--- src/rtl/rj_seq_monitor_if.sv ---
// rj_seq_monitor_if: counter sample inputs and status outputs of the sequence monitor
interface rj_seq_monitor_if #(
    parameter int CNT_W = 8,
    parameter int ERR_W = 8
);
    logic [3:0]       q_in;
    logic             rj_in;
    logic             clr_stats;
    logic [2:0]       step;
    logic             step_valid;
    logic             illegal_code;
    logic             seq_err;
    logic             locked;
    logic             wrap_pulse;
    logic [CNT_W-1:0] cycle_cnt;
    logic [ERR_W-1:0] err_cnt;

    modport master (
        output q_in, rj_in, clr_stats,
        input  step, step_valid, illegal_code, seq_err, locked, wrap_pulse, cycle_cnt, err_cnt
    );

    modport slave (
        input  q_in, rj_in, clr_stats,
        output step, step_valid, illegal_code, seq_err, locked, wrap_pulse, cycle_cnt, err_cnt
    );
endinterface

--- src/rtl/rj_seq_monitor.sv ---
// rj_seq_monitor: decodes ring/Johnson counter states and checks lock, wraps and sequence errors
module rj_seq_monitor #(
    parameter int CNT_W  = 8,
    parameter int ERR_W  = 8,
    parameter int LOCK_N = 4
) (
    input logic clk,
    input logic rst,
    rj_seq_monitor_if.slave bus
);
    typedef enum logic {UNLOCKED, LOCKED} state_t;

    state_t           state_q, state_d;
    logic [3:0]       run_q, run_d;
    logic [3:0]       prev_code_q;
    logic             prev_rj_q;
    logic             have_prev_q;
    logic [2:0]       step_q, step_d;
    logic             step_valid_q, step_valid_d;
    logic             illegal_code_q, illegal_code_d;
    logic             seq_err_q, seq_err_d;
    logic             wrap_q, wrap_d;
    logic [CNT_W-1:0] cycle_q, cycle_d;
    logic [ERR_W-1:0] err_q, err_d;
    logic             p_ill, p_val, check, mode_chg, legal;
    logic [2:0]       p_step;
    logic [3:0]       ring_nxt;

    // Returns {illegal, valid, step}; ring start code 0000 is neither illegal nor valid
    function automatic logic [4:0] decode(input logic [3:0] c, input logic r);
        if (r) begin
            case (c)
                4'b0000: decode = 5'b00_000;
                4'b0001: decode = 5'b01_000;
                4'b0010: decode = 5'b01_001;
                4'b0100: decode = 5'b01_010;
                4'b1000: decode = 5'b01_011;
                default: decode = 5'b10_000;
            endcase
        end else begin
            case (c)
                4'b0000: decode = 5'b01_000;
                4'b1000: decode = 5'b01_001;
                4'b1100: decode = 5'b01_010;
                4'b1110: decode = 5'b01_011;
                4'b1111: decode = 5'b01_100;
                4'b0111: decode = 5'b01_101;
                4'b0011: decode = 5'b01_110;
                4'b0001: decode = 5'b01_111;
                default: decode = 5'b10_000;
            endcase
        end
    endfunction

    // Decode the sample, judge the transition from the previous sample and step the lock FSM
    always_comb begin
        {illegal_code_d, step_valid_d, step_d} = decode(bus.q_in, bus.rj_in);
        {p_ill, p_val, p_step} = decode(prev_code_q, bus.rj_in);
        check    = have_prev_q && (bus.rj_in == prev_rj_q);
        mode_chg = have_prev_q && (bus.rj_in != prev_rj_q);
        ring_nxt = (prev_code_q == 4'b0000 || prev_code_q == 4'b1000) ? 4'b0001 : {prev_code_q[2:0], 1'b0};
        legal    = bus.rj_in ? (!p_ill && bus.q_in == ring_nxt)
                             : (p_val && step_valid_d && step_d == p_step + 3'd1);
        wrap_d   = check && legal && (prev_code_q == (bus.rj_in ? 4'b1000 : 4'b0001));
        state_d   = state_q;
        run_d     = run_q;
        seq_err_d = 1'b0;
        if (mode_chg) begin
            state_d = UNLOCKED;
            run_d   = 4'd0;
        end else if (check) begin
            if (state_q == LOCKED) begin
                if (!legal) begin
                    seq_err_d = 1'b1;
                    state_d   = UNLOCKED;
                    run_d     = 4'd0;
                end
            end else if (legal) begin
                run_d = run_q + 4'd1;
                if (run_d == 4'(LOCK_N)) state_d = LOCKED;
            end else begin
                run_d = 4'd0;
            end
        end
        cycle_d = bus.clr_stats ? '0 : cycle_q + (wrap_d ? CNT_W'(1) : '0);
        err_d   = bus.clr_stats ? '0 : (seq_err_d && !(&err_q)) ? err_q + ERR_W'(1) : err_q;
    end

    // Register all state and outputs; reset clears everything immediately
    always_ff @(posedge clk or posedge rst) begin
        if (rst) begin
            state_q        <= UNLOCKED;
            run_q          <= '0;
            prev_code_q    <= '0;
            prev_rj_q      <= 1'b0;
            have_prev_q    <= 1'b0;
            step_q         <= '0;
            step_valid_q   <= 1'b0;
            illegal_code_q <= 1'b0;
            seq_err_q      <= 1'b0;
            wrap_q         <= 1'b0;
            cycle_q        <= '0;
            err_q          <= '0;
        end else begin
            state_q        <= state_d;
            run_q          <= run_d;
            prev_code_q    <= bus.q_in;
            prev_rj_q      <= bus.rj_in;
            have_prev_q    <= 1'b1;
            step_q         <= step_d;
            step_valid_q   <= step_valid_d;
            illegal_code_q <= illegal_code_d;
            seq_err_q      <= seq_err_d;
            wrap_q         <= wrap_d;
            cycle_q        <= cycle_d;
            err_q          <= err_d;
        end
    end

    assign bus.step         = step_q;
    assign bus.step_valid   = step_valid_q;
    assign bus.illegal_code = illegal_code_q;
    assign bus.seq_err      = seq_err_q;
    assign bus.locked       = (state_q == LOCKED);
    assign bus.wrap_pulse   = wrap_q;
    assign bus.cycle_cnt    = cycle_q;
    assign bus.err_cnt      = err_q;
endmodule

--- src/flat_wrapper.sv ---
// flat-port wrapper written by rule: the top's interface ports become plain ports
module rj_seq_monitor_flat 
#(
    parameter int CNT_W  = 8,
    parameter int ERR_W  = 8,
    parameter int LOCK_N = 4
)
  (clk, rst, bus_q_in, bus_rj_in, bus_clr_stats, bus_step, bus_step_valid, bus_illegal_code, bus_seq_err, bus_locked, bus_wrap_pulse, bus_cycle_cnt, bus_err_cnt);
  rj_seq_monitor_if #(.CNT_W(CNT_W), .ERR_W(ERR_W)) bus_i ();
  input logic clk;
  input logic rst;
  input wire logic [$bits(bus_i.q_in)-1:0] bus_q_in;
  input wire logic [$bits(bus_i.rj_in)-1:0] bus_rj_in;
  input wire logic [$bits(bus_i.clr_stats)-1:0] bus_clr_stats;
  output wire logic [$bits(bus_i.step)-1:0] bus_step;
  output wire logic [$bits(bus_i.step_valid)-1:0] bus_step_valid;
  output wire logic [$bits(bus_i.illegal_code)-1:0] bus_illegal_code;
  output wire logic [$bits(bus_i.seq_err)-1:0] bus_seq_err;
  output wire logic [$bits(bus_i.locked)-1:0] bus_locked;
  output wire logic [$bits(bus_i.wrap_pulse)-1:0] bus_wrap_pulse;
  output wire logic [$bits(bus_i.cycle_cnt)-1:0] bus_cycle_cnt;
  output wire logic [$bits(bus_i.err_cnt)-1:0] bus_err_cnt;
  assign bus_i.q_in = bus_q_in;
  assign bus_i.rj_in = bus_rj_in;
  assign bus_i.clr_stats = bus_clr_stats;
  assign bus_step = bus_i.step;
  assign bus_step_valid = bus_i.step_valid;
  assign bus_illegal_code = bus_i.illegal_code;
  assign bus_seq_err = bus_i.seq_err;
  assign bus_locked = bus_i.locked;
  assign bus_wrap_pulse = bus_i.wrap_pulse;
  assign bus_cycle_cnt = bus_i.cycle_cnt;
  assign bus_err_cnt = bus_i.err_cnt;
  rj_seq_monitor #(.CNT_W(CNT_W), .ERR_W(ERR_W), .LOCK_N(LOCK_N)) u_core (.clk(clk), .rst(rst), .bus(bus_i));
endmodule
--- config.mk ---
export PLATFORM = ihp-sg13g2
export DESIGN_NAME = rj_seq_monitor_flat
export DESIGN_NICKNAME = d
export VERILOG_FILES = /design/src/rtl/rj_seq_monitor_if.sv /design/src/rtl/rj_seq_monitor.sv /design/src/flat_wrapper.sv
export SDC_FILE = /design/constraint.sdc
export NUM_CORES = 1
export LEC_CHECK = 0
export BUFFER_PORTS_ARGS = -buffer_cell sg13g2_buf_4
export CELL_PAD_IN_SITES_DETAIL_PLACEMENT = 0
export CELL_PAD_IN_SITES_GLOBAL_PLACEMENT = 2
export CORE_ASPECT_RATIO = 1.75
export CORE_MARGIN = 22
export CORE_UTILIZATION = 38
export DETAILED_ROUTE_END_ITERATION = 10
export GPL_ROUTABILITY_DRIVEN = 0
export PLACE_DENSITY_LB_ADDON = 0.15
export SLEW_MARGIN = 20
export SYNTH_ARGS = -nofsm -noshare
export SYNTH_HDL_FRONTEND = slang
export SYNTH_SLANG_ARGS = --single-unit
--- constraint.sdc ---
create_clock -name clk -period 2.6 [get_ports clk]
set_input_delay 0.65 -clock clk [delete_from_list [all_inputs] [get_ports clk]]
set_output_delay 0.65 -clock clk [all_outputs]
set_load 0.01 [all_outputs]
### Word level (Yosys, flattened, before mapping)

Memories as Yosys holds them, arrays and structs flattened.
Index checks and enable logic that the tools add are counted.

* $add $sub $neg: 4
* equal/unequal tests: 15
* mux-type cells: 26
* reduce and logical (&&, ||, !) cells: 17

Operators by type and width (count)
* 5-bit one-hot mux with 5 select lines: 2
* 4-bit 2-to-1 mux: 7
* 8-bit 2-to-1 mux: 3
* 4-bit by 3-bit equality test with 1-bit output (second input constant): 3
* 1-bit 2-to-1 mux: 12
* 5-bit 2-to-1 mux: 2
* 8-bit by 1-bit adder with 8-bit output (second input constant): 1
* 8-bit adder: 1
* 4-bit by 1-bit equality test with 1-bit output (second input constant): 2
* 4-bit by 2-bit equality test with 1-bit output (second input constant): 2
* 4-bit equality test: 2
* 4-bit equality test (second input constant): 2
* 1-bit logical AND: 8
* 4-bit logical NOT: 2
* 8-bit AND reduction: 1
* 4-bit by 1-bit adder with 4-bit output (second input constant): 1
* 2-bit nonzero test: 2
* 3-bit by 1-bit adder with 3-bit output (second input constant): 1
* 3-bit equality test: 1
* 3-bit != test (second input constant): 1
* 1-bit logical NOT: 2
* 2-bit AND reduction: 1
* 1-bit equality test: 1
* 1-bit logical OR: 1
* 1-bit != test: 1

* register bits after elaboration: 34
* bits in read-only memories: 160
* input port bits: 8
* output and inout bits: 24
* logic and storage cells: 76
* memories kept: 2

Memories
* (name not given): depth 16, width 5, read ports 1, clocked after Yosys merged registers in 0, wr ports 0, RTL line rj_seq_monitor.sv:41 `case (c)`
* (name not given): depth 16, width 5, read ports 1, clocked after Yosys merged registers in 0, wr ports 0, RTL line rj_seq_monitor.sv:41

### Logic depth before layout (Yosys ltp)

Gate-level depths: netlist of run 1.

* depth in word-level cells: 14
* mapped depth: 11
* gate-level depth less buffers: 8

### Worst setup path before layout of run 1

No wires, ideal clock.

* path type: input port to flip-flop
* from: input port bus_q_in[0]
* to: register u_core.cycle_q[3], in the netlist u_core.bus.cycle_cnt[3]
* library setup time: 0.118 ns
* arrival time: 2.043 ns
* required time: 2.482 ns
* slack: 0.439 ns
* stages on the path: 11
* buffers on the path: 3
* cell sequence: buf_4 nor2b_1 and2_1 a221oi_1 nand3_1 a221oi_1 a21o_1 buf_8 buf_16 nand3_1 mux2_1

* word-level cells in the longest chain between the ends: 11
* elaborated cells between the ends (all ways): 19
* those cells by class: add/sub: 1; eq/ne: 6; mux: 5; reduce/logical: 6; memory: 1

Ends and longest elaborated chain
* start: declaration: RTL line flat_wrapper.sv:12 `input wire logic [$bits(bus_i.q_in)-1:0] bus_q_in;`
* branches (longest 5 deep; another with memory read 16 x 5 bit)
* 1-bit 2-to-1 mux (*): RTL line rj_seq_monitor.sv:62 `legal = bus.rj_in ? (!p_ill && bus.q_in == ring_nxt)`
* 1-bit logical AND (*) (2 in a row): RTL line rj_seq_monitor.sv:64 `wrap_d = check && legal && (prev_code_q == (bus.rj_in ? 4'b1000 : 4'b0001));`
* 1-bit 2-to-1 mux (*): RTL line rj_seq_monitor.sv:85 `cycle_d = bus.clr_stats ? '0 : cycle_q + (wrap_d ? CNT_W'(1) : '0);`
* 8-bit adder (*): RTL line rj_seq_monitor.sv:85
* 8-bit 2-to-1 mux (*): RTL line rj_seq_monitor.sv:85
* net u_core.cycle_d[3]: RTL line rj_seq_monitor.sv:23 `logic [CNT_W-1:0] cycle_q, cycle_d;`
* end signal: assignment: RTL line rj_seq_monitor.sv:115 `cycle_q <= cycle_d;`
* end: declaration: RTL line rj_seq_monitor.sv:23

Mark *: on every way through the listed nets, which the timed path passes.
A chain may end at the register's enable or synchronous reset.

### Final worst setup path of run 1

* from: input port bus_q_in[2]
* to: register u_core.err_q[4], in the netlist u_core.bus.err_cnt[4]

* word-level cells in the longest chain between the ends: 12
* elaborated cells between the ends (all ways): 20
* those cells by class: eq/ne: 6; mux: 7; reduce/logical: 6; memory: 1

Ends and longest elaborated chain
* branches (longest 5 deep; another with memory read 16 x 5 bit)
* 1-bit 2-to-1 mux (*): RTL line rj_seq_monitor.sv:62
* 1-bit 2-to-1 mux (*): RTL line rj_seq_monitor.sv:73 `if (!legal) begin`
* 1-bit 2-to-1 mux (*): RTL line rj_seq_monitor.sv:72 `if (state_q == LOCKED) begin`
* 1-bit 2-to-1 mux (*): RTL line rj_seq_monitor.sv:71 `end else if (check) begin`
* 1-bit 2-to-1 mux (*): RTL line rj_seq_monitor.sv:68 `if (mode_chg) begin`
* 1-bit logical AND (*): RTL line rj_seq_monitor.sv:86 `err_d = bus.clr_stats ? '0 : (seq_err_d && !(&err_q)) ? err_q + ERR_W'(1) : err_q;`
* 2-bit nonzero test (no line) (*)
* end signal: assignment: RTL line rj_seq_monitor.sv:116 `err_q <= err_d;`
* end: declaration: RTL line rj_seq_monitor.sv:24 `logic [ERR_W-1:0] err_q, err_d;`

Mark *: on every way between the ends.

==> key figures, run 1 <==
Clock tree
  – Reg clk slew, reported paths: 0.04 ns
  – Clk sinks: 34
  – TritonCTS buffer count: 9
  – CTS tree: built
  – # H-tree levels: 3
  – Root Driver: buf_4
  – Clock buffer depth: 2
  – Latest clock arrival within the worst-skew pair: 0.23 ns
  – Post-CTS Repair Setup Buffers: 0
  – Hold buffer count at cts: 0
  – Post-CTS sizing: 0

Global route
  – Initial antenna violation count: 0
  – First-pass GRT wire length: 12.3 mm
  – GRT Util Overall: 5.23%
  – Remaining Overflow, GRT: 0
  – Vias in the first global route: 1916
  – Largest net degree at the start of global routing: 9

Logic synthesis
  – Syn Nets: 269
  – Yosys reg bits: 34
  – Sequential area share after synthesis: 41.8%
  – Mapped Area: 3980 sq um
  – Synth cell types: 31
  – Syn Inst Count: 261
  – Synth Flop Type: dfrbpq_1
  – Synth warn: 1
  – Syn avg cell area: 15.3 sq um

Floorplanning
  – Width of the die: 121 um
  – Io pins: 32
  – Placement row count: 35
  – Die Span Y: 179 um
  – Die area: 21800 sq um
  – Starting Density: 38.9%
  – Tapcells: 0
  – Core Footprint: 10200 sq um

Pwr
  – Gate power share: 9.6%
  – Pint: 0.000894 W
  – Maximum vdd drop: 1.05 mV
  – Psw: 0.000197 W
  – Sw Share: 18.0%
  – Sequential share of power: 66.2%
  – Leak: 370 nW
  – Clk pwr share: 24.2%
  – Power per cell area: 240 nW/um^2

Worst setup path
  – Crit path capture type: flop
  – Max FO, Critical Path: 8
  – Crit Path Category: in2reg
  – Worst r2r path cells: 10
  – Critical R2R Launch: u_core.prev_code_q[2]$_DFF_PP0_
  – Critical Path RT: 2.71 ns
  – Worst R2R End: u_core.run_q[0]$_DFFE_PP0P_
  – R2R Setup Slk: 0.67 ns
  – Critical path arrival: 2.34 ns
  – Crit start category: primary input

Detailed routing
  – Routed vias: 1977
  – Routed wire length: 7.60 mm
  – DRT antenna net count: 0
  – Metal4 wire length: 358 um
  – Metal2 wire length: 4.53 mm
  – DRT Pass-1 Iters: 4
  – Metal3 WL: 2.71 mm
  – DR WL/cell: 24.0 um
  – 1st-iter DRT viols: 82
  – DR vias/cell: 6.26
  – Drc violations: 0

STA
  – Final Critical Period: 2.23 ns
  – Fin crit share: 85.7%
  – Hold Vio Cnt, Final: 0
  – Final hold slack: 0.323 ns
  – Setup TNS: 0 ns
  – Worst-Margin Slew: 0.312 ns
  – Fmax: 449 MHz
  – # setup viols final: 0
  – Relative slew margins: 87.6%
  – Slew Limit Fails: 0
  – Worst Clk Skew: 0.00675 ns
  – Max-fanout violation count: 0
  – RSZ-0062 raised after global routing: false

Final layout
  – Fraction of layout instances using a drive strength above 1: 13.3%
  – Nets: 320
  – Final Util: 44.5%
  – Antenna cells: 0
  – Design area: 4550 sq um
  – Area grow syn2layout: 14.3%

Placement
  – PortBufs: 31
  – Placed Area: 4390 sq um
  – Hpwl dp: 6.08 mm

Run
  – MaxCap Viol Count: 0

Outcome
  – Status: finished, final reports clean

Min path
  – Hold path startpoint: u_core.run_q[3]$_DFFE_PP0P_
  – Hold path cells: 2
  – Hold endpoint: u_core.run_q[3]$_DFFE_PP0P_
  – Hold WC Path Type: reg2reg
## cell usage in the layout (no fill, tap or decap), types with 7 or more instances in the layout
master / synthesis / routed
nand3_1: 15 / 15
o21ai_1: 15 / 15
nand4_1: 7 / 7
nor2_1: 22 / 22
nor3_1: 10 / 10
buf_1: 7 / 21
nand2_1: 14 / 14
inv_1: 21 / 27
mux2_1: 14 / 14
and2_1: 10 / 10
dfrbpq_1: 34 / 34
a21oi_1: 17 / 17
nor2b_1: 14 / 14
buf_4: 1 / 40
## state kept, by name, indices dropped and copies added (netlist names)
signal and cells:
u_core.bus.step_valid 1, u_core.bus.illegal_code 1, u_core.prev_code_q 4, u_core.run_q 4, u_core.bus.step 3, u_core.bus.wrap_pulse 1, u_core.bus.err_cnt 8, u_core.have_prev_q 1
u_core.bus.seq_err 1, u_core.prev_rj_q 1, u_core.bus.locked 1, u_core.bus.cycle_cnt 8
## area by class of cell
type	instances	area, sq um
fillers	664	5670
inverters	21	114
clock inverters	6	32.7
multi-input cells	192	1990
tie cells	1	7.26
clock buffers	9	131
flip-flops and latches	34	1670
repair buffers	53	611
## per-stage QoR
stage | total power [W] | instances | worst slack (ns)
after global placement | 0.000836 | 301 | 0.112
after detailed placement | 0.000836 | 301 | 0.0877
final | 0.00109 | 316 | 0.373
after floorplan | 0.000804 | 261 | 0.439
after CTS | 0.00110 | 316 | 0.341
after global routing | 0.00114 | 316 | 0.186
## routing by layer
layer   vias to the layer above  GRT usage [%]  part of all wire [%]
Metal4                        0          0.222                   4.7
Metal3                       55           6.38                    36
Metal1                     1038              -                     -
Metal2                      884           15.5                    60
Metal5                        -              0                     0
## cell families after synthesis
kind of cell / Yosys count / synth area share, %
AO/OA/AOI/OAI: 41 / 10.3
XOR/XNOR: 9 / 3.28
buffers and inverters: 34 / 8.02
flip-flops: 34 / 41.8
multiplexers: 14 / 6.38
other: 1 / 0.182
AND/OR/NAND/NOR: 128 / 30.0
## Yosys cell counts, types with 3 or more instances
master,n,share of area [%]
dfrbpq_1,34,42
nor2_1,22,4.0
inv_1,21,2.9
a21oi_1,17,3.9
nand3_1,15,3.4
o21ai_1,15,3.4
mux2_1,14,6.4
nand2_1,14,2.6
nor2b_1,14,3.2
and2_1,10,2.3
nor3_1,10,2.3
buf_1,7,1.3
nand4_1,7,1.9
and3_1,6,1.9
nand2b_1,6,1.4
nor4_1,6,1.6
or2_1,6,1.4
xnor2_1,6,2.2
a221oi_1,4,1.5
buf_8,4,2.4
or3_1,4,1.3
a21o_1,3,0.96
nand3b_1,3,0.96
xor2_1,3,1.1
## how the worst max path moves through the flow
stage	startpoint	to	slack, ns	cells after the start
after floorplan	bus_q_in[0]	u_core.bus.cycle_cnt[3]$_DFF_PP0_	0.44	11
after global placement	bus_q_in[2]	u_core.bus.err_cnt[4]$_DFFE_PP0P_	0.11	11
after detailed placement	bus_q_in[2]	u_core.bus.err_cnt[4]$_DFFE_PP0P_	0.09	11
after CTS	bus_q_in[2]	u_core.bus.err_cnt[4]$_DFFE_PP0P_	0.34	11
after global routing	bus_q_in[2]	u_core.bus.err_cnt[4]$_DFFE_PP0P_	0.19	11
final	bus_q_in[2]	u_core.bus.err_cnt[4]$_DFFE_PP0P_	0.37	11
## power groups by stage
stage	Combinational, W	Clock (W)	Sequential (W)
6_report	0.000105	0.000264	0.000722
3_5_place_dp	0.000106	0	0.000730
2_1_floorplan	0.0000743	0	0.000729
4_1_cts	0.000106	0.000276	0.000721
5_1_grt	0.000118	0.000296	0.000722
3_3_place_gp	0.000107	0	0.000730
## worst max-delay path, stage by stage
cell,delay [ns]
buf_4,0.08
buf_1,0.10
inv_1,0.12
nor3_1,0.07
a221oi_1,0.23
xnor2_1,0.19
mux2_1,0.22
a21o_1,0.19
buf_2,0.12
nor3_1,0.16
mux2_1,0.20
No activity file was read; power rests on OpenSTA's default activity.
==> run 2: changes to the inputs <==
--- a/config.mk
+++ b/config.mk
@@ -5,12 +5,13 @@
 export SDC_FILE = /design/constraint.sdc
 export NUM_CORES = 1
 export LEC_CHECK = 0
+export ABC_AREA = 1
 export BUFFER_PORTS_ARGS = -buffer_cell sg13g2_buf_4
 export CELL_PAD_IN_SITES_DETAIL_PLACEMENT = 0
 export CELL_PAD_IN_SITES_GLOBAL_PLACEMENT = 2
 export CORE_ASPECT_RATIO = 1.75
 export CORE_MARGIN = 22
-export CORE_UTILIZATION = 38
+export CORE_UTILIZATION = 36
 export DETAILED_ROUTE_END_ITERATION = 10
 export GPL_ROUTABILITY_DRIVEN = 0
 export PLACE_DENSITY_LB_ADDON = 0.15
==> key figures, run 2 <==
STA
  – Final Critical Period: 2.18 ns (-0.0463 ns)
  – Setup TNS: 0 ns (unchanged)
  – Fmax: 458 MHz (+2.1%)
  – Fin crit share: 83.9% (-1.8 points)
  – # setup viols final: 0 (unchanged)
  – Final hold slack: 0.295 ns (-0.0277 ns)
  – Relative slew margins: 87.0% (-0.56 points)
  – RSZ-0062 raised after global routing: false
  – Hold Vio Cnt, Final: 0 (unchanged)
  – Slew Limit Fails: 0 (unchanged)
  – Worst Clk Skew: 0.00447 ns (-0.00228 ns)
  – Worst-Margin Slew: 0.326 ns (+0.0140 ns)
  – Max-fanout violation count: 0 (unchanged)

Worst setup path
  – Crit path capture type: flop
  – Largest delay contributor family on the critical path: simple AND/OR/NAND/NOR gates
  – R2R Setup Slk: 0.68 ns (about the same)
  – Crit-path cells: buf_4 > buf_1 > inv_1 > nand2_1 > nand3_1 > nand2_1 > nand2_1 > xnor2_1 > nand2_2 > nand2_2 > nand2_2 > nand2_2 > nor3_2 > o21ai_1 > nor4_1 > o21ai_1 > nor2b_1
  – Critical Path Max Stage Delay: 0.29 ns (+0.06 ns)
  – Crit path buffers/inverters: 3 (-1)
  – Critical Path RT: 2.70 ns (about the same)
  – Crit Path Category: in2reg
  – Critical path arrival: 2.28 ns (-0.06 ns)
  – Max FO, Critical Path: 8 (unchanged)
  – Cell repeated most along the worst path: nand2_2
  – Worst path slowest cell: nor4_1
  – Crit start category: primary input

Clock tree
  – Clock buffer depth: 2 (unchanged)
  – Latest clock arrival within the worst-skew pair: 0.22 ns (about the same)
  – Clk sinks: 34 (unchanged)
  – Root Driver: buf_4
  – # H-tree levels: 3 (unchanged)
  – CTS tree: built
  – TritonCTS buffer count: 9 (unchanged)
  – Post-CTS Repair Setup Buffers: 0 (unchanged)
  – Post-CTS sizing: 0 (unchanged)
  – Hold buffer count at cts: 0 (unchanged)
  – Reg clk slew, reported paths: 0.04 ns (about the same)

Final layout
  – Fillers: 646 (-2.7%)
  – Fraction of layout instances using a drive strength above 1: 24.4% (+11 points)
  – Design area: 4240 sq um (-6.8%)
  – Antenna cells: 0 (unchanged)
  – Most frequent cells in the layout: nand2_1, buf_4, inv_1
  – Commonest non-fill, non-tap cell in the layout: nand2_1
  – Multi-input logic area: 1650 sq um (-17%)
  – Nets: 316 (-1.3%)
  – FF/Latch Area: 1670 sq um (unchanged)
  – Area grow syn2layout: 14.6%

Logic synthesis
  – Mapped Area: 3700 sq um (-7.0%)
  – Post-synth top area share: 45.0% (+3.2 points)
  – Most numerous cell in the Yosys netlist: nand2_1
  – Synth Flop Type: dfrbpq_1
  – Syn avg cell area: 14.3 sq um (-6.3%)
  – Synth top area cells: dfrbpq_1, nand2_1, nand2_2, inv_1, nor2_1
  – Syn Inst Count: 259 (-0.77%)
  – Synth cell types: 27 (-13%)
  – Synth warn: 1 (unchanged)
  – Syn Nets: 267 (-0.74%)
  – Post-synth top cells: nand2_1, dfrbpq_1, inv_1, nor2_1, nand3_1
  – Sequential area share after synthesis: 45.0% (+3.2 points)
  – Yosys reg bits: 34 (unchanged)
  – Synth area leader: dfrbpq_1

Run
  – MaxCap Viol Count: 0 (unchanged)

Global route
  – First-pass GRT wire length: 11.9 mm (-3.2%)
  – Initial antenna violation count: 0 (unchanged)
  – Vias in the first global route: 1785 (-6.8%)
  – GRT Util Overall: 5.27% (+0.049 points)
  – Largest net degree at the start of global routing: 9 (unchanged)
  – Remaining Overflow, GRT: 0 (unchanged)

Pwr
  – Pint: 0.000893 W (about the same)
  – Power per cell area: 258 nW/um^2 (+7.7%)
  – Leak: 384 nW (+3.7%)
  – Maximum vdd drop: 2.36 mV (+130%)
  – Gate power share: 9.7% (about the same)
  – Clk pwr share: 23.9% (-0.3 points)
  – Sw Share: 18.4% (+0.41 points)
  – Psw: 0.000202 W (+2.7%)
  – Sequential share of power: 66.4% (+0.2 points)

Placement
  – Placed Area: 4080 sq um (-7.0%)
  – PortBufs: 31 (unchanged)
  – Hpwl dp: 6.32 mm (+3.9%)

Floorplanning
  – Width of the die: 121 um (-0.59%)
  – Die area: 21500 sq um (-1.3%)
  – Die Span Y: 178 um (-0.71%)
  – Core Footprint: 10100 sq um (-1.2%)
  – Io pins: 32 (unchanged)
  – Placement row count: 35 (unchanged)
  – Tapcells: 0 (unchanged)
  – Starting Density: 36.7% (-2.3 points)

Detailed routing
  – 1st-iter DRT viols: 57 (-30%)
  – Metal3 WL: 2.54 mm (-6.2%)
  – Drc violations: 0 (unchanged)
  – Routed wire length: 7.66 mm (+0.75%)
  – DRT Pass-1 Iters: 4 (unchanged)
  – DR WL/cell: 24.5 um (+2.0%)
  – Metal2 wire length: 5.02 mm (+11%)
  – Metal4 wire length: 99 um (-72%)
  – Routed vias: 1771 (-10%)
  – DR vias/cell: 5.68 (-9.3%)
  – DRT antenna net count: 0 (unchanged)

Min path
  – Hold WC Path Type: reg2reg

Outcome
  – Status: finished, final reports clean
## run 2: final timing paths
kind,start,end,depth (start not counted)
max,bus_q_in[3],u_core.bus.err_cnt[3]$_DFFE_PP0P_,17
min,u_core.run_q[1]$_DFFE_PP0P_,u_core.run_q[1]$_DFFE_PP0P_,2
max reg2reg,u_core.prev_code_q[0]$_DFF_PP0_,u_core.bus.err_cnt[3]$_DFFE_PP0P_,16
min reg2reg,u_core.run_q[1]$_DFFE_PP0P_,u_core.run_q[1]$_DFFE_PP0P_,2
max in group asynchronous,rst,u_core.bus.step[1]$_DFF_PP0_,4
min in group asynchronous,rst,u_core.run_q[3]$_DFFE_PP0P_,2
## run 2: power groups by stage
| stage | combinational (W) | sequential (W) | clock, W |
|---|---|---|---|
| finish | 0.000106 | 0.000727 | 0.000262 |
| global route | 0.000119 | 0.000728 | 0.000294 |
| CTS | 0.000107 | 0.000727 | 0.000272 |
| detailed placement | 0.000107 | 0.000735 | 0 |
| global placement | 0.000108 | 0.000735 | 0 |
| floorplan | 0.0000755 | 0.000735 | 0 |
## run 2: kinds of logic (layout without fill, tap and decap cells)
logic type             after synthesis  in the layout  synth area share [%]
other                                1              1                 0.196
AND/OR/NAND/NOR                    148            148                  35.4
XOR/XNOR                             6              6                  2.35
AO/OA/AOI/OAI                       27             27                  6.81
buffers and inverters               43             96                  10.2
flip-flops                          34             34                  45.0
## run 2: layer usage
| layer | global-route usage, % | part of all wire, % | up-vias |
|---|---|---|---|
| Metal2 | 16.3 | 66 | 790 |
| Metal1 | - | - | 958 |
| Metal4 | 0 | 1.3 | 0 |
| Metal5 | 0 | 0 | - |
| Metal3 | 6.06 | 33 | 23 |
## run 2: tightest hold or removal path, cell delays in order, from the launching register on
cell and delay, ns:
dfrbpq_1 0.18, a21oi_1 0.05, nor3_1 0.03
## run 2: final cells by class
cell class | instances | area share, %
Multi-Input combinational cell | 181 | 38.9
Timing Repair Buffer | 44 | 12.8
Sequential cell | 34 | 39.3
Tie cell | 1 | 0.171
Clock buffer | 9 | 3.08
Inverter | 37 | 4.96
Clock inverter | 6 | 0.770
## run 2: per-stage QoR
stage | util [%] | setup slack, ns | total power [W] | std cells
after floorplan | - | 0.564 | 0.000810 | 259
after global placement | 40.4 | 0.187 | 0.000843 | 297
after detailed placement | 40.4 | 0.188 | 0.000842 | 297
after CTS | 42.0 | 0.426 | 0.00111 | 312
after global routing | 42.0 | 0.278 | 0.00114 | 312
final | 42.0 | 0.419 | 0.00110 | 312
==> run 3: changes to the inputs <==
--- a/config.mk
+++ b/config.mk
@@ -5,13 +5,13 @@
 export SDC_FILE = /design/constraint.sdc
 export NUM_CORES = 1
 export LEC_CHECK = 0
-export ABC_AREA = 1
+export ABC_AREA = 0
 export BUFFER_PORTS_ARGS = -buffer_cell sg13g2_buf_4
 export CELL_PAD_IN_SITES_DETAIL_PLACEMENT = 0
 export CELL_PAD_IN_SITES_GLOBAL_PLACEMENT = 2
 export CORE_ASPECT_RATIO = 1.75
 export CORE_MARGIN = 22
-export CORE_UTILIZATION = 36
+export CORE_UTILIZATION = 38
 export DETAILED_ROUTE_END_ITERATION = 10
 export GPL_ROUTABILITY_DRIVEN = 0
 export PLACE_DENSITY_LB_ADDON = 0.15
==> constraint.sdc (replaced) <==
create_clock -name clk -period 2.1 [get_ports clk]
set_input_delay 0.525 -clock clk [delete_from_list [all_inputs] [get_ports clk]]
set_output_delay 0.525 -clock clk [all_outputs]
set_load 0.01 [all_outputs]
==> key figures, run 3 (synthesis results as in run 1) <==
Detailed routing
  – DRT Pass-1 Iters: 4 (unchanged)
  – Drc violations: 0 (unchanged)
  – DR vias/cell: 5.69 (+0.30%)
  – Routed vias: 1987 (+12%)
  – DRT antenna net count: 0 (unchanged)
  – DR WL/cell: 22.3 um (-9.3%)
  – Routed wire length: 7.77 mm (+1.4%)
  – 1st-iter DRT viols: 89 (+56%)

Outcome
  – Status: finished, final reports clean

Final layout
  – Final non-filler cell total: 349 (+12%)
  – Area grow syn2layout: 21.4%
  – Design area: 4830 sq um (+14%)
  – Commonest non-fill, non-tap cell in the layout: buf_1
  – Most frequent cells in the layout: buf_1, buf_4, dfrbpq_1
  – Fillers: 647 (+0.15%)
  – Nets: 353 (+12%)
  – Antenna cells: 0 (unchanged)
  – Fraction of layout instances using a drive strength above 1: 13.5% (-11 points)

Placement
  – PortBufs: 31 (unchanged)
  – Hpwl dp: 6.34 mm (+0.29%)
  – Placed Area: 4670 sq um (+15%)
  – Placed Cells: 334 (+12%)

STA
  – Worst Clk Skew: 0.00449 ns (+0.0000237 ns)
  – Fin crit share: 91.4%
  – Final Critical Period: 1.92 ns
  – Max-fanout violation count: 0 (unchanged)
  – # setup viols final: 0 (unchanged)
  – Setup TNS: 0 ns (unchanged)
  – Fmax: 521 MHz
  – Hold Vio Cnt, Final: 0 (unchanged)
  – RSZ-0062 raised after global routing: false
  – Worst-Margin Slew: 0.264 ns (-0.0613 ns)
  – Relative slew margins: 89.5% (+2.4 points)
  – Slew Limit Fails: 0 (unchanged)

Clock tree
  – TritonCTS buffer count: 9 (unchanged)
  – CTS tree: built
  – Clk sinks: 34 (unchanged)
  – # H-tree levels: 3 (unchanged)
  – Root Driver: buf_4
  – Clock buffer depth: 2 (unchanged)
  – Hold buffer count at cts: 0 (unchanged)
  – Post-CTS Repair Setup Buffers: 0 (unchanged)
  – Latest clock arrival within the worst-skew pair: 0.22 ns (about the same)
  – Reg clk slew, reported paths: 0.04 ns (about the same)
  – Post-CTS sizing: 0 (unchanged)

Pwr
  – Maximum vdd drop: 1.59 mV (-33%)
  – Power per cell area: 282 nW/um^2 (+9.1%)
  – Leak: 354 nW (-7.7%)

Min path
  – Hold WC Path Type: reg2reg
  – Hold path startpoint: u_core.run_q[3]$_DFFE_PP0P_

Global route
  – Initial antenna violation count: 0 (unchanged)
  – Vias in the first global route: 1914 (+7.2%)
  – Largest net degree at the start of global routing: 9 (unchanged)
  – GRT Util Overall: 5.18% (-0.097 points)
  – Remaining Overflow, GRT: 0 (unchanged)
  – First-pass GRT wire length: 12.1 mm (+1.2%)

Floorplanning
  – Core Footprint: 10200 sq um (+1.3%)
  – Tapcells: 0 (unchanged)
  – Die area: 21800 sq um (+1.3%)
  – Starting Density: 38.9% (+2.3 points)
  – Width of the die: 121 um (+0.60%)
  – Placement row count: 35 (unchanged)
  – Die Span Y: 179 um (+0.71%)
  – Io pins: 32 (unchanged)

Worst setup path
  – Critical path arrival: 2.02 ns (-0.26 ns)
  – Max FO, Critical Path: 8 (unchanged)
  – Critical Path RT: 2.21 ns (-0.49 ns)
  – Crit path capture type: flop
  – Critical R2R Launch: u_core.prev_code_q[2]$_DFF_PP0_
  – Crit start category: primary input
  – Crit Path Category: in2reg
  – Crit. Startpoint: bus_rj_in

Run
  – MaxCap Viol Count: 0 (unchanged)
==> run 3: report_power, final <==
group | internal (W) | switching (W)
logic | 0.0000686 | 0.0000764
registers | 0.000885 | 0.00000914
clock network | 0.000165 | 0.000157
==> run 3: final timing paths <==
check	end	slack [ns]	depth (start not counted)
worst min register to register	u_core.run_q[3]$_DFFE_PP0P_	0.33	2
worst max register to register	u_core.bus.err_cnt[5]$_DFFE_PP0P_	0.31	10
worst min-delay path	u_core.run_q[3]$_DFFE_PP0P_	0.33	2
max in group asynchronous	u_core.bus.seq_err$_DFF_PP0_	1.01	4
min in group asynchronous	u_core.prev_code_q[2]$_DFF_PP0_	0.65	2
worst max-delay path	u_core.bus.err_cnt[5]$_DFFE_PP0P_	0.18	11
==> run 3: critical path, cell delays in order <==
cell and delay, ns:
buf_4 0.07, buf_8 0.08, nand2b_1 0.05, o21ai_1 0.07
a221oi_1 0.25, xnor2_1 0.17, mux2_1 0.20, a21o_1 0.13
buf_2 0.10, nor4_1 0.17, mux2_1 0.19
==> run 3: layout make-up <==
| class | count | area [sq um] | area share (%) |
|---|---|---|---|
| flip-flops and latches | 34 | 1670 | 34.5 |
| multi-input cells | 192 | 1990 | 41.1 |
| inverters | 21 | 114 | 2.36 |
| repair buffers | 86 | 894 | 18.5 |
| clock buffers | 9 | 131 | 2.70 |
| tie cells | 1 | 7.26 | 0.150 |
| clock inverters | 6 | 32.7 | 0.676 |
==> run 3: layer usage <==
| layer | vias to the layer above | GRT usage [%] | wire length, um |
|---|---|---|---|
| Metal4 | 0 | 0.111 | 205 |
| Metal3 | 32 | 6.06 | 2670 |
| Metal5 | - | 0 | 0 |
| Metal1 | 1102 | - | - |
| Metal2 | 853 | 15.8 | 4890 |
==> run 3: metrics by stage <==
| step | total power [W] | hold slack (ns) | setup WS (ns) | utilization, % |
|---|---|---|---|---|
| 6_report | 0.00136 | 0.326 | 0.181 | 47.3 |
| 5_1_grt | 0.00142 | 0.340 | 0.0974 | 47.3 |
| 4_1_cts | 0.00138 | 0.327 | 0.178 | 47.3 |
| 3_5_place_dp | 0.00105 | 0.315 | -0.0711 | 45.7 |
| 3_3_place_gp | 0.00105 | 0.306 | -0.0624 | 45.7 |
| 2_1_floorplan | 0.000995 | 0.288 | 0.0635 | - |
